**config.mk**
```make
export PLATFORM = asap7
export DESIGN_NAME = dac_frame_serializer_flat
export DESIGN_NICKNAME = d
export VERILOG_FILES = /design/src/rtl/dac_frame_if.sv /design/src/rtl/dac_frame_serializer.sv /design/src/flat_wrapper.sv
export SDC_FILE = /design/constraint.sdc
export NUM_CORES = 1
export LEC_CHECK = 0
export ABC_AREA = 1
export BUFFER_PORTS_ARGS = -buffer_cell BUFx4_ASAP7_75t_R
export CORE_AREA = 1 1 12.4 21
export CORNER = WC
export CTS_CLUSTER_DIAMETER = 20
export CTS_CLUSTER_SIZE = 24
export DETAILED_ROUTE_END_ITERATION = 7
export DIE_AREA = 0 0 13.4 22
export PLACE_DENSITY_LB_ADDON = 0.08
export SYNTH_ARGS = -nofsm -noshare
export SYNTH_HDL_FRONTEND = slang
export SYNTH_SLANG_ARGS = --single-unit
```
**constraint.sdc**
```tcl
# times in ps, capacitances in fF
create_clock -name clk -period 430 [get_ports clk]
set_input_delay 64.5 -clock clk [delete_from_list [all_inputs] [get_ports clk]]
set_output_delay 64.5 -clock clk [all_outputs]
set_load 2 [all_outputs]
```
**src/rtl/dac_frame_if.sv**
```systemverilog
// Sample stream into the DAC frame serializer: x/y/z samples with a valid/ready handshake.
interface dac_frame_if;
  logic signed [13:0] x_in;
  logic signed [13:0] y_in;
  logic signed [13:0] z_in;
  logic               in_valid;
  logic               in_ready;

  modport master (
    output x_in, y_in, z_in, in_valid,
    input  in_ready
  );

  modport slave (
    input  x_in, y_in, z_in, in_valid,
    output in_ready
  );
endinterface

```
**src/rtl/dac_frame_serializer.sv**
```systemverilog
// dac_frame_serializer: holds one x/y/z sample in a skid buffer and plays the active sample out
// as interleaved frames on two dual-channel DACs (DAC1: x/y, DAC2: z/midscale).
module dac_frame_serializer #(
  parameter int DIV        = 4,
  parameter bit OFFSET_BIN = 1'b1
) (
  input  logic        clk,
  input  logic        rst,
  dac_frame_if.slave  smp,
  output logic [13:0] dac1_d,
  output logic [13:0] dac2_d,
  output logic        daclk_1,
  output logic        daclk_2,
  output logic        ws_1,
  output logic        ws_2,
  output logic        frame_done,
  output logic [15:0] underrun
);

  localparam int DATA_W = 14;
  localparam int CNT_W  = $clog2(2 * DIV);

  localparam logic [CNT_W-1:0]  CNT_LAST = CNT_W'(2 * DIV - 1);
  localparam logic [CNT_W-1:0]  CNT_HALF = CNT_W'(DIV);
  localparam logic [DATA_W-1:0] MIDSCALE = OFFSET_BIN ? 14'h2000 : 14'h0000;

  localparam logic [1:0] IDLE   = 2'd0;
  localparam logic [1:0] SLOT_A = 2'd1;
  localparam logic [1:0] SLOT_B = 2'd2;

  // Two's complement to DAC code; offset binary only flips the sign bit.
  function automatic logic [DATA_W-1:0] conv(input logic signed [DATA_W-1:0] v);
    logic [DATA_W-1:0] r;
    r = v;
    if (OFFSET_BIN) begin
      r[DATA_W-1] = ~v[DATA_W-1];
    end
    return r;
  endfunction

  logic [1:0]                state;
  logic [CNT_W-1:0]          cnt;
  logic                      buf_full;
  logic signed [DATA_W-1:0]  buf_x_p0;
  logic signed [DATA_W-1:0]  buf_y_p0;
  logic signed [DATA_W-1:0]  buf_z_p0;
  logic signed [DATA_W-1:0]  act_x_p1;
  logic signed [DATA_W-1:0]  act_y_p1;
  logic signed [DATA_W-1:0]  act_z_p1;

  logic slot_end;
  logic frame_end;
  logic accept;
  logic load;

  assign slot_end     = (cnt == CNT_LAST);
  assign frame_end    = (state == SLOT_B) && slot_end;
  assign accept       = smp.in_valid && !buf_full;
  // The buffer drains into the active registers on start-up and at every frame boundary.
  assign load         = buf_full && ((state == IDLE) || frame_end);
  assign smp.in_ready = ~buf_full;

  // Stage 0: single-entry input buffer.
  always_ff @(posedge clk or negedge rst) begin
    if (!rst) begin
      buf_full <= 1'b0;
      buf_x_p0 <= '0;
      buf_y_p0 <= '0;
      buf_z_p0 <= '0;
    end else begin
      if (accept) begin
        buf_x_p0 <= smp.x_in;
        buf_y_p0 <= smp.y_in;
        buf_z_p0 <= smp.z_in;
      end
      buf_full <= accept || (buf_full && !load);
    end
  end

  // Stage 1: active sample, held for a whole frame and repeated when the buffer is empty.
  always_ff @(posedge clk or negedge rst) begin
    if (!rst) begin
      act_x_p1 <= '0;
      act_y_p1 <= '0;
      act_z_p1 <= '0;
    end else if (load) begin
      act_x_p1 <= buf_x_p0;
      act_y_p1 <= buf_y_p0;
      act_z_p1 <= buf_z_p0;
    end
  end

  // Slot sequencer: IDLE waits for the first sample, then SLOT_A/SLOT_B alternate forever.
  always_ff @(posedge clk or negedge rst) begin
    if (!rst) begin
      state <= IDLE;
      cnt   <= '0;
    end else begin
      case (state)
        IDLE: begin
          cnt <= '0;
          if (buf_full) state <= SLOT_A;
        end
        SLOT_A: begin
          if (slot_end) begin
            state <= SLOT_B;
            cnt   <= '0;
          end else begin
            cnt <= cnt + 1'b1;
          end
        end
        SLOT_B: begin
          if (slot_end) begin
            state <= SLOT_A;
            cnt   <= '0;
          end else begin
            cnt <= cnt + 1'b1;
          end
        end
        default: begin
          state <= IDLE;
          cnt   <= '0;
        end
      endcase
    end
  end

  // Underrun counter: a frame boundary with nothing buffered repeats the old sample.
  always_ff @(posedge clk or negedge rst) begin
    if (!rst) begin
      underrun <= '0;
    end else if (frame_end && !buf_full && (underrun != 16'hFFFF)) begin
      underrun <= underrun + 16'd1;
    end
  end

  // Stage 2: registered DAC bus, word select and write clock; daclk rises mid-slot.
  always_ff @(posedge clk or negedge rst) begin
    if (!rst) begin
      dac1_d     <= MIDSCALE;
      dac2_d     <= MIDSCALE;
      daclk_1    <= 1'b0;
      daclk_2    <= 1'b0;
      ws_1       <= 1'b0;
      ws_2       <= 1'b0;
      frame_done <= 1'b0;
    end else begin
      frame_done <= frame_end;
      case (state)
        SLOT_A: begin
          dac1_d  <= conv(act_x_p1);
          dac2_d  <= conv(act_z_p1);
          ws_1    <= 1'b1;
          ws_2    <= 1'b1;
          daclk_1 <= (cnt >= CNT_HALF);
          daclk_2 <= (cnt >= CNT_HALF);
        end
        SLOT_B: begin
          dac1_d  <= conv(act_y_p1);
          dac2_d  <= MIDSCALE;
          ws_1    <= 1'b0;
          ws_2    <= 1'b0;
          daclk_1 <= (cnt >= CNT_HALF);
          daclk_2 <= (cnt >= CNT_HALF);
        end
        default: begin
          dac1_d  <= conv(act_x_p1);
          dac2_d  <= conv(act_z_p1);
          ws_1    <= 1'b0;
          ws_2    <= 1'b0;
          daclk_1 <= 1'b0;
          daclk_2 <= 1'b0;
        end
      endcase
    end
  end

endmodule
```
**src/flat_wrapper.sv**
```systemverilog
// flat-port wrapper written by rule: the top's interface ports become plain ports
module dac_frame_serializer_flat 
#(
  parameter int DIV        = 4,
  parameter bit OFFSET_BIN = 1'b1
)
  (clk, rst, dac1_d, dac2_d, daclk_1, daclk_2, ws_1, ws_2, frame_done, underrun, smp_x_in, smp_y_in, smp_z_in, smp_in_valid, smp_in_ready);
  dac_frame_if smp_i ();
  input  logic clk;
  input  logic rst;
  output logic [13:0] dac1_d;
  output logic [13:0] dac2_d;
  output logic daclk_1;
  output logic daclk_2;
  output logic ws_1;
  output logic ws_2;
  output logic frame_done;
  output logic [15:0] underrun;
  input wire logic [$bits(smp_i.x_in)-1:0] smp_x_in;
  input wire logic [$bits(smp_i.y_in)-1:0] smp_y_in;
  input wire logic [$bits(smp_i.z_in)-1:0] smp_z_in;
  input wire logic [$bits(smp_i.in_valid)-1:0] smp_in_valid;
  output wire logic [$bits(smp_i.in_ready)-1:0] smp_in_ready;
  assign smp_i.x_in = smp_x_in;
  assign smp_i.y_in = smp_y_in;
  assign smp_i.z_in = smp_z_in;
  assign smp_i.in_valid = smp_in_valid;
  assign smp_in_ready = smp_i.in_ready;
  dac_frame_serializer #(.DIV(DIV), .OFFSET_BIN(OFFSET_BIN)) u_core (.clk(clk), .rst(rst), .smp(smp_i), .dac1_d(dac1_d), .dac2_d(dac2_d), .daclk_1(daclk_1), .daclk_2(daclk_2), .ws_1(ws_1), .ws_2(ws_2), .frame_done(frame_done), .underrun(underrun));
endmodule
```
### Word level (Yosys, flattened, before mapping)

Cells that the tools add are included.

| operators by class | value |
|---|---|
| magnitude comparators | 1 |
| add/subtract/negate cells | 2 |
| eq/ne operators | 7 |
| reduce and logical (&&, ||, !) cells | 13 |
| bitwise gates (word level) | 4 |
| muxes and demuxes | 10 |

Operators by type and width:

| operator | count |
|---|---|
| $mux 14 | 2 |
| $add 16x1->16 const B | 1 |
| $ne 16x16->1 const B | 1 |
| $logic_and 1x1->1 | 6 |
| $mux 2 | 3 |
| $mux 3 | 2 |
| $ne 2x1->1 const B | 3 |
| $pmux 2 s3 | 1 |
| $not 1->1 | 4 |
| $add 3x1->3 const B | 1 |
| $eq 3x3->1 const B | 1 |
| $ge 3x3->1 const B | 1 |
| $reduce_and 3->1 | 1 |
| $eq 2x1->1 const B | 1 |
| $eq 2x2->1 const B | 1 |
| $logic_not 1->1 | 2 |
| $logic_not 2->1 | 1 |
| $logic_or 1x1->1 | 2 |
| $mux 1 | 2 |
| $reduce_or 2->1 | 1 |

| word-level totals | value |
|---|---|
| output and inout port bits | 50 |
| register bits | 137 |

### Longest topological paths before layout

Gate-level depths: netlist of the first run.

| depth | value |
|---|---|
| word-level depth | 7 |
| depth in mapped cells | 9 |
| depth with buffers taken out | 7 |

### Worst setup path after synthesis of the first run

Ideal clock, no wire load.

| timing path | value |
|---|---|
| kind | reg2reg |
| from | register u_core.underrun[0] |
| to | register u_core.underrun[10] |
| clock period less this slack | 411.2 ps |
| cell stages (with the launch flop) | 9 |
| arrival time | 374.4 ps |
| slack | 18.8 ps |
| setup time | 36.9 ps |
| buffers on the path | 2 |
| cell sequence | DFFASRHQNx1 NOR2x2 NAND2x2 NOR2x2 NAND2x1 NAND2x1 BUFx6f BUFx6f OAI21x1 |

| between the ends | value |
|---|---|
| word-level cells in the longest chain between the ends | 2 |
| elaborated cells between the ends (all ways) | 3 |

RTL lines:

| what | line | source |
|---|---|---|
| start, declared | dac_frame_serializer.sv:17 | `output logic [15:0] underrun` |
| start signal, assigned | dac_frame_serializer.sv:133 | `underrun <= underrun + 16'd1;` |
| parallel branches: the longest is 2 deep, another holds $add 16x1->16 | n/a |  |

Parallel ways; which one is timed is not known.
A chain may end at the register's enable or synchronous reset.

### Final worst setup path of the first run

| timing path | value |
|---|---|
| from | register u_core.underrun[3] |
| to | output underrun[3] |

RTL lines:

| what | line | source |
|---|---|---|
| end, declared | flat_wrapper.sv:18 | `output logic [15:0] underrun;` |

No word-level cell between the ends.

==> results of run 1 <==
[per-layer routing]
| metal | vias up | part of all wire |
|---|---|---|
| M6 | 0 | 0 |
| M4 | 56 | 0.060 |
| M2 | 3069 | 0.34 |
| M7 | - | 0 |
| M3 | 215 | 0.57 |
| M5 | 0 | 0.028 |
| M1 | 2226 | - |
[kinds of logic after synthesis]
family                    after synthesis  share of synthesized area
buffers and inverters                 123                    0.07348
other                                   1                  0.0004932
and+or+nand+nor                       188                     0.1920
xor gates and xnor gates               15                    0.02712
DFF                                   137                     0.5856
AOI/OAI and AO/OA                     116                     0.1213
[cell type report]
| cell class | count | area share |
|---|---|---|
| Clock inverter | 9 | 0.006421 |
| Sequential cell | 137 | 0.4398 |
| Inverter | 96 | 0.03593 |
| Tie cell | 137 | 0.05075 |
| Clock buffer | 23 | 0.03618 |
| Tap cell | 146 | 0.03605 |
| Multi-Input combinational cell | 319 | 0.2562 |
| Timing Repair Buffer | 177 | 0.1387 |
[Yosys cell counts (all sizes together)]
library cell,number
NOR2,136
TIEHI,1
INV,96
NOR3,3
OR3,1
AND3,4
OR2,2
AO31,1
NAND2,37
OAI21,14
XOR2,14
AND2,4
OA21,2
XNOR2,1
AOI21,1
AO21,98
NAND3,1
DFFASRHQN,137
BUF,27
[flip-flops by register name, summed over array words and instances, names as in the netlist]
signal             cells
u_core.dac1_d         14
u_core.underrun       16
u_core.dac2_d         14
u_core.state           2
u_core.act_y_p1       14
u_core.act_x_p1       14
u_core.frame_done      1
u_core.daclk_1         1
u_core.buf_y_p0       14
u_core.ws_1            1
u_core.buf_x_p0       14
u_core.buf_z_p0       14
u_core.act_z_p1       14
u_core.cnt             3
u_core.buf_full        1
[worst min-delay path by stage]
stage,end,from,cells after the start
floorplan,u_core.dac1_d[13],rst,0
global placement,u_core.dac2_d[9],u_core.act_z_p1[9],1
detailed placement,u_core.dac2_d[4],u_core.act_z_p1[4],1
CTS,u_core.buf_x_p0[8],smp_x_in[8],3
global route,u_core.buf_y_p0[8],smp_y_in[8],3
finish,u_core.buf_y_p0[4],smp_y_in[4],3
[power groups by stage]
stage / registers [mW] / logic, mW / clock network, mW
2_1_floorplan: 0.520 / 0.300 / 0
3_3_place_gp: 0.528 / 0.390 / 0
3_5_place_dp: 0.530 / 0.393 / 0
4_1_cts: 0.524 / 0.402 / 0.290
5_1_grt: 0.531 / 0.422 / 0.299
6_report: 0.523 / 0.397 / 0.284
[metrics by stage]
step	hold slack, ps	cell area [µm²]	power, mW	worst slack [ps]
floorplan	21.66	94.64	0.8196	18.76
global placement	86.46	109.4	0.9183	23.88
detailed placement	85.66	109.4	0.9231	19.41
CTS	2.673	118.0	1.216	9.278
global route	0.2211	118.1	1.252	0.1503
finish	8.081	118.1	1.204	17.61
[critical path, cell delays in order (launching register included)]
cell and delay (ps):
DFFASRHQNx1 100, BUFx2 44, INVx1 31, BUFx4 50
[what timing repair did]
action,in CTS,in global routing
hold buffers,47,1
setup endpoints to repair,0,1
hold endpoints to repair,115,1
==> impl_metrics.ini, run 1 <==
[setup_path]
rr_startpoint = u_core.cnt[0]
r2r_slack_ps = 24
required_ps = 366
cp-start-kind = flip-flop
timing.rr.end = u_core.act_x_p1[0]
setup.worst_path.class = reg2out
crit_arrival_ps = 348
cp-end-kind = output port
critPathCapture = underrun[3]
reg2reg_depth = 7
cp-startpoint = u_core.underrun[3]
path_max_fanout = 3

[synthesis]
ys_ff_latch = 137
seq_area_frac_synth = 0.5856
syn_area_um2 = 88.69
yosysUniqueCellTypes = 25
yosys_warnings = 1
yosysTopAreaCellShare = 0.5856
synth_cells = 580
synth.avg_cell_area_um2 = 0.1529
synthTopCellsByArea = DFFASRHQNx1 (59%), NOR2x1 (13%), AO21x1 (9.7%), INVx1 (4.6%), NAND2x1 (3.6%)
synth_largest_area_cell = DFFASRHQNx1

[die]
rows = 73
initial_utilization = 0.3968
dieArea_um2 = 294.8
die_y_um = 22
die_w_um = 13.40
ios = 95
core_um2 = 223.5

[clock_tree]
cts.sinks = 137
cts_tree = done
clock_path_buffers = 2
clkLatencyLatePin_ps = 124
htreeDepth = 4
clk_pin_slew_ps = 23
root_buffer = BUFx4
cts_setup_buffers = 0
cts_buffers = 17

[routing]
drc = 0
wl_m3_um = 906
wl_m2_um = 550
wl_per_cell_um = 1.532
drt_iter0_drc = 125
dr_wl_m4_um = 96
drt_pass1_iterations = 3
wirelength_mm = 1.599
routed_via_density = 5.331
vias = 5566
ant_nets = 0

[timing]
tightest_slew_ps = 212.0
tns_ps = 0
fin_crit_sh = 0.9591
rsz0062_at_grt = no
maxSlewHeadroom = 0.3376
finalHoldViolCount = 0
slew_viol_final = 0
setup_viol = 0
min_period_ps = 412.4
fmax_mhz = 2425
fin_skew_ps = 8.644

[placement]
post-place-cells = 964
gp_congestion = 0.5273
hpwl_mm = 1.171
port_buffers = 94

[layout]
final_cells = 1044
n_antenna_cell = 0
multiInputGateArea_um2 = 30.25
final_util = 0.5283
nNetsFinal = 930
drive_above_1_share = 0.2684
fillers = 1220
seqCellArea_um2 = 51.93
final_cell_mix = DFFASRHQNx1 (137), TIEHIx1 (137), NOR2x1 (132)
synthToLayoutAreaGrowth_pct = 33.14

[global_routing]
grt-ovfl-total = 0
use_m4 = 0.02403
grt_pass1_vias = 5697
grt_busiest_layer = M3
grt_max_degree = 53
grtUsagem3 = 0.1624
gr-usage-m2 = 0.1346
grt_usage = 0.07079
grt_pass1_wl_mm = 2.679

[pwr]
irDropWorstVdd_uv = 2864
power_density_nw_per_um2 = 10190
combPwrFrac = 0.330
p_int_mw = 0.8230
p_sw_mw = 0.3796
power_frac_seq = 0.434
switching_share = 0.3153
p_leak_nw = 1165
clkPwrFrac = 0.236

[run_status]
status = complete, no violations

[hold_path]
hold_path_class = in2reg

[job]
drv_cap = 0
(Power assumes the default switching activity.)
==> run 2, diff against run 1 <==
Settings changed: ABC_AREA 1 to 0, CORE_AREA 1 1 12.4 21 to 1 1 12.1 20.6, DIE_AREA 0 0 13.4 22 to 0 0 13.1 21.6.
==> run 2 against run 1 <==
First-iteration DRC count down 36%. Worst hold slack improved by 0.44 ps. Via count fell by 4.3%. Global-route usage up 0.33 points. Maximum frequency down 1.6%. Synthesized cell count fell by 13%. Combinational power fell by 3%. Flip-flop and latch count is the same. Area after synthesis decreased by 4.9%. Critical path depth is 1 higher. Die area shrank 4.0%. Design area down 3.4%. Largest cell class unchanged. Highest routed layer unchanged.
==> impl_metrics.ini, run 2 <==
[run_status]
status = complete, no violations

[placement]
port_buffers = 94
hpwl_mm = 1.144
place_area_um2 = 104.8
post-place-cells = 879
place_ws_ps = 14.62
gp_congestion = 0.5237

[routing]
wirelength_mm = 1.584
routed_via_density = 5.540
drt_iter0_drc = 80
wl_per_cell_um = 1.648
drt_pass1_iterations = 3
drc = 0
ant_nets = 0
vias = 5324

[synthesis]
ys_top_cells_by_count = DFFASRHQNx1 (137), AOI21x1 (58), NOR2x1 (58)
synth_cells = 502
yosysTopAreaCellShare = 0.6159
seq_area_frac_synth = 0.6159
syn_area_um2 = 84.32
synth_largest_area_cell = DFFASRHQNx1
synth.avg_cell_area_um2 = 0.1680
ys_ff_latch = 137
synth_top_flop_cell = DFFASRHQNx1
yosys_warnings = 1
synth.most_common_cell = DFFASRHQNx1
yosysUniqueCellTypes = 25
async_flop_share = 1.000
synthTopCellsByArea = DFFASRHQNx1 (62%), AOI21x1 (8.0%), NOR2x1 (6.0%), AND2x2 (5.3%), AO21x1 (4.6%)

[global_routing]
use_m4 = 0.02722
grt_pass1_vias = 5321
grt_pass1_wl_mm = 2.605
grt_usage = 0.07410
gr-usage-m2 = 0.1436
grt_busiest_layer = M3
grt_max_degree = 61
grt-ovfl-total = 0
grtUsagem3 = 0.1644

[setup_path]
crit_arrival_ps = 507
path_max_fanout = 8
required_ps = 518
cp-end-kind = flip-flop
setup.worst_path.class = reg2reg
cp-start-kind = flip-flop

[clock_tree]
cts_hold_buf = 48
cts_buffers = 17
clock_path_buffers = 2
htreeDepth = 4
root_buffer = BUFx4
clkLatencyLatePin_ps = 123
cts.sinks = 137
cts_setup_buffers = 0
clk_pin_slew_ps = 22
cts_tree = done

[layout]
final_cell_mix = DFFASRHQNx1 (137), TIEHIx1 (137), BUFx4 (94)
final_cells = 961
largest_reg_flops = 16
n_antenna_cell = 0
synthToLayoutAreaGrowth_pct = 35.22
drive_above_1_share = 0.3329
final_util = 0.5298
nNetsFinal = 849
seqCellArea_um2 = 51.93
multiInputGateArea_um2 = 27.80
stdcell_area_um2 = 114.0
largest-register = u_core.underrun
fillers = 1137

[die]
rows = 72
die_y_um = 21.60
die_w_um = 13.10
core_um2 = 215.2
ios = 95
initial_utilization = 0.3918
dieArea_um2 = 283.0

[timing]
maxSlewHeadroom = 0.5753
fmax_mhz = 2387
fin_ws_ps = 11.00
tightest_slew_ps = 135.9
finalHoldViolCount = 0
slew_viol_final = 0
min_period_ps = 419.0
tns_ps = 0
whs_ps = 8.525
fin_skew_ps = 7.942
fin_crit_sh = 0.9744
rsz0062_at_grt = no
setup_viol = 0

[hold_path]
hold_path_class = in2reg

[pwr]
p_total_mw = 1.253
irDropWorstVdd_uv = 7368
power_density_nw_per_um2 = 10990
p_leak_nw = 1152

[job]
drv_cap = 0
-- run 2: final timing paths --
| check | startpoint | endpoint | slack (ps) | depth (start not counted) |
|---|---|---|---|---|
| hold / removal | smp_y_in[5] | u_core.buf_y_p0[5] | 9 | 3 |
| max in group asynchronous | rst | u_core.buf_x_p0[10] | 314 | 5 |
| setup reg to reg | u_core.underrun[3] | u_core.underrun[13] | 11 | 4 |
| hold reg to reg | u_core.act_x_p1[0] | u_core.dac1_d[0] | 81 | 1 |
| min in group asynchronous | rst | u_core.dac1_d[13] | 29 | 5 |
| setup / recovery | u_core.underrun[3] | u_core.underrun[13] | 11 | 4 |
-- run 2: cell families (layout without fill, tap and decap cells) --
| logic type | after synthesis | after routing | synth area share |
|---|---|---|---|
| AOI/OAI and AO/OA | 109 | 109 | 0.1351 |
| xor gates and xnor gates | 11 | 11 | 0.02162 |
| buffers and inverters | 84 | 263 | 0.05378 |
| DFF | 137 | 137 | 0.6159 |
| other | 1 | 137 | 0.0005188 |
| and+or+nand+nor | 160 | 160 | 0.1731 |
-- run 2: routing by layer --
metal / routed length [µm] / vias to the layer above
M5: 51 / 0
M1: - / 2072
M6: 0 / 0
M7: 0 / -
M4: 107 / 57
M3: 880 / 210
M2: 544 / 2985
-- run 2: layout make-up --
type                       instances  area share
sequential                       137      0.4555
clock buffer                      25     0.04220
clock inverter                     7    0.005371
tie                              137     0.05256
multi-input combinational        280      0.2439
timing repair buffer             176      0.1426
inverter                          55     0.02110
tap                              144     0.03683
-- run 2: where the power goes --
group	internal (mW)	switching [mW]
Combinational	0.210	0.176
Clock	0.186	0.115
Sequential	0.480	0.0845
-- run 2: critical path, stage by stage (launching register included) --
cell	delay (ps)
DFFASRHQNx1	94
OR4x1	68
OR5x1	110
OR5x1	89
XNOR2x1	21
==> run 3, diff against run 2 <==
Settings changed: CORE_AREA 1 1 12.1 20.6 to 1 1 10.3 17.3, DIE_AREA 0 0 13.1 21.6 to 0 0 11.3 18.3.
==> run 3 against run 2 <==
Non-clock buffer count shrank 1. Power shrank 1.5%. Cell count shrank 2.6%. Combinational power is essentially flat. Critical path type unchanged. Critical endpoint unchanged. Largest cell class unchanged.
==> impl_metrics.ini, run 3 (synthesis gave the netlist of run 2 again) <==
[die]
initial_utilization = 0.5636
core_um2 = 149.6
ios = 95
die_w_um = 11.30
rows = 60
dieArea_um2 = 206.8
die_y_um = 18.30

[timing]
maxSlewHeadroom = 0.6299
finalHoldViolCount = 0
setup_viol = 0
fin_crit_sh = 0.9771
slew_viol_final = 0
min_period_ps = 420.2
tightest_slew_ps = 118.4
fin_skew_ps = 9.403
fmax_mhz = 2380
rsz0062_at_grt = no
tns_ps = 0

[clock_tree]
clk_pin_slew_ps = 24
cts_buffers = 17
cts.sinks = 137
clkLatencyLatePin_ps = 124
htreeDepth = 4
cts_tree = done
clock_path_buffers = 2
root_buffer = BUFx4

[layout]
largest_reg_flops = 16
seqCellArea_um2 = 51.93
n_antenna_cell = 0
fillers = 746
final_util = 0.7587
drive_above_1_share = 0.3321
largest-register = u_core.underrun
multiInputGateArea_um2 = 27.80
final_cell_mix = DFFASRHQNx1 (137), TIEHIx1 (137), BUFx4 (94)
final_cells = 936
synthToLayoutAreaGrowth_pct = 34.60
nNetsFinal = 848
stdcell_area_um2 = 113.5

[placement]
post-place-cells = 857
place_area_um2 = 104.2
gp_congestion = 0.5522
hpwl_mm = 1.094
port_buffers = 94

[routing]
drt_iter0_drc = 112
routed_via_density = 5.829
drt_pass1_iterations = 3
wirelength_mm = 1.490
vias = 5456
ant_nets = 0
wl_per_cell_um = 1.592
drc = 0

[pwr]
combPwrFrac = 0.315
switching_share = 0.3168
clkPwrFrac = 0.228
p_leak_nw = 1137
irDropWorstVdd_uv = 4031
power_frac_seq = 0.457
p_sw_mw = 0.3909
p_int_mw = 0.8418
p_total_mw = 1.234
power_density_nw_per_um2 = 10870

[global_routing]
grt_max_degree = 42
grt_usage = 0.09355
grt_pass1_wl_mm = 2.505
grt_pass1_vias = 5316
grt-ovfl-total = 0

[setup_path]
cpPeakStageDelay_ps = 112
crit_arrival_ps = 508
path_common_cell = OR5x1
path_delay_family = simple AND/OR/NAND/NOR gates
required_ps = 518
crit_chain = OR4x1 > OR5x1 > OR5x1 > XNOR2x1
setup.worst_path.class = reg2reg
slowest_stage = OR5x1
path_max_fanout = 8
cp-start-kind = flip-flop
crit_buf_inv = 0
cp-end-kind = flip-flop

[job]
drv_cap = 0

[run_status]
status = complete, no violations

[hold_path]
hold_path_class = in2reg
-- run 3: routing by layer --
layer  wire (µm)  vias to the layer above  GRT usage  part of all wire
M1             -                     2071          -                 -
M6             0                        2          0                 0
M4           130                       67    0.03049             0.087
M7             0                        -          0                 0
M3           847                      318     0.2096              0.57
M2           458                     2996     0.1843              0.31
M5            54                        2    0.03195             0.036
-- run 3: area by class of cell --
| class | count | area share |
|---|---|---|
| clock buffers | 19 | 0.03186 |
| clock inverters | 13 | 0.01940 |
| inverters | 55 | 0.02120 |
| multi-input cells | 280 | 0.2450 |
| flip-flops and latches | 137 | 0.4576 |
| well taps | 120 | 0.03083 |
| tie cells | 137 | 0.05280 |
| repair buffers | 175 | 0.1413 |
-- run 3: worst paths after layout --
kind,depth (start not counted),end,slack [ps],from
worst max-delay path,4,u_core.underrun[13],10,u_core.underrun[3]
worst min-delay path,3,u_core.buf_x_p0[0],7,smp_x_in[0]
worst max register to register,4,u_core.underrun[13],10,u_core.underrun[3]
worst min register to register,1,u_core.dac1_d[0],82,u_core.act_x_p1[0]
max in group asynchronous,5,u_core.dac1_d[7],283,rst
min in group asynchronous,4,u_core.underrun[5],15,rst
-- run 3: worst min-delay path: cells and delay by family --
family | cells | cell delay [ps]
AOI/OAI and AO/OA | 1 | 31
buffers and inverters | 2 | 60
-- run 3: through the flow --
stage,worst slack (ps),hold slack [ps]
CTS,9.752,5.940
finish,9.840,6.995
detailed placement,15.44,83.90
global route,2.763,2.285
global placement,22.22,82.74
floorplan,2.195,21.66
-- run 3: what timing repair did --
item | 4_1_cts | 5_1_grt
endpoints found under the hold margin | 112 | 0
hold buffers | 47 | 0
setup buffers | 0 | 0
setup endpoints to repair | 0 | 0
-- run 3: power groups by stage --
stage	Sequential, mW	Combinational, mW	Clock, mW
3_5_place_dp	0.571	0.384	0
4_1_cts	0.566	0.392	0.283
3_3_place_gp	0.568	0.378	0
2_1_floorplan	0.562	0.272	0
5_1_grt	0.572	0.411	0.292
6_report	0.564	0.389	0.281
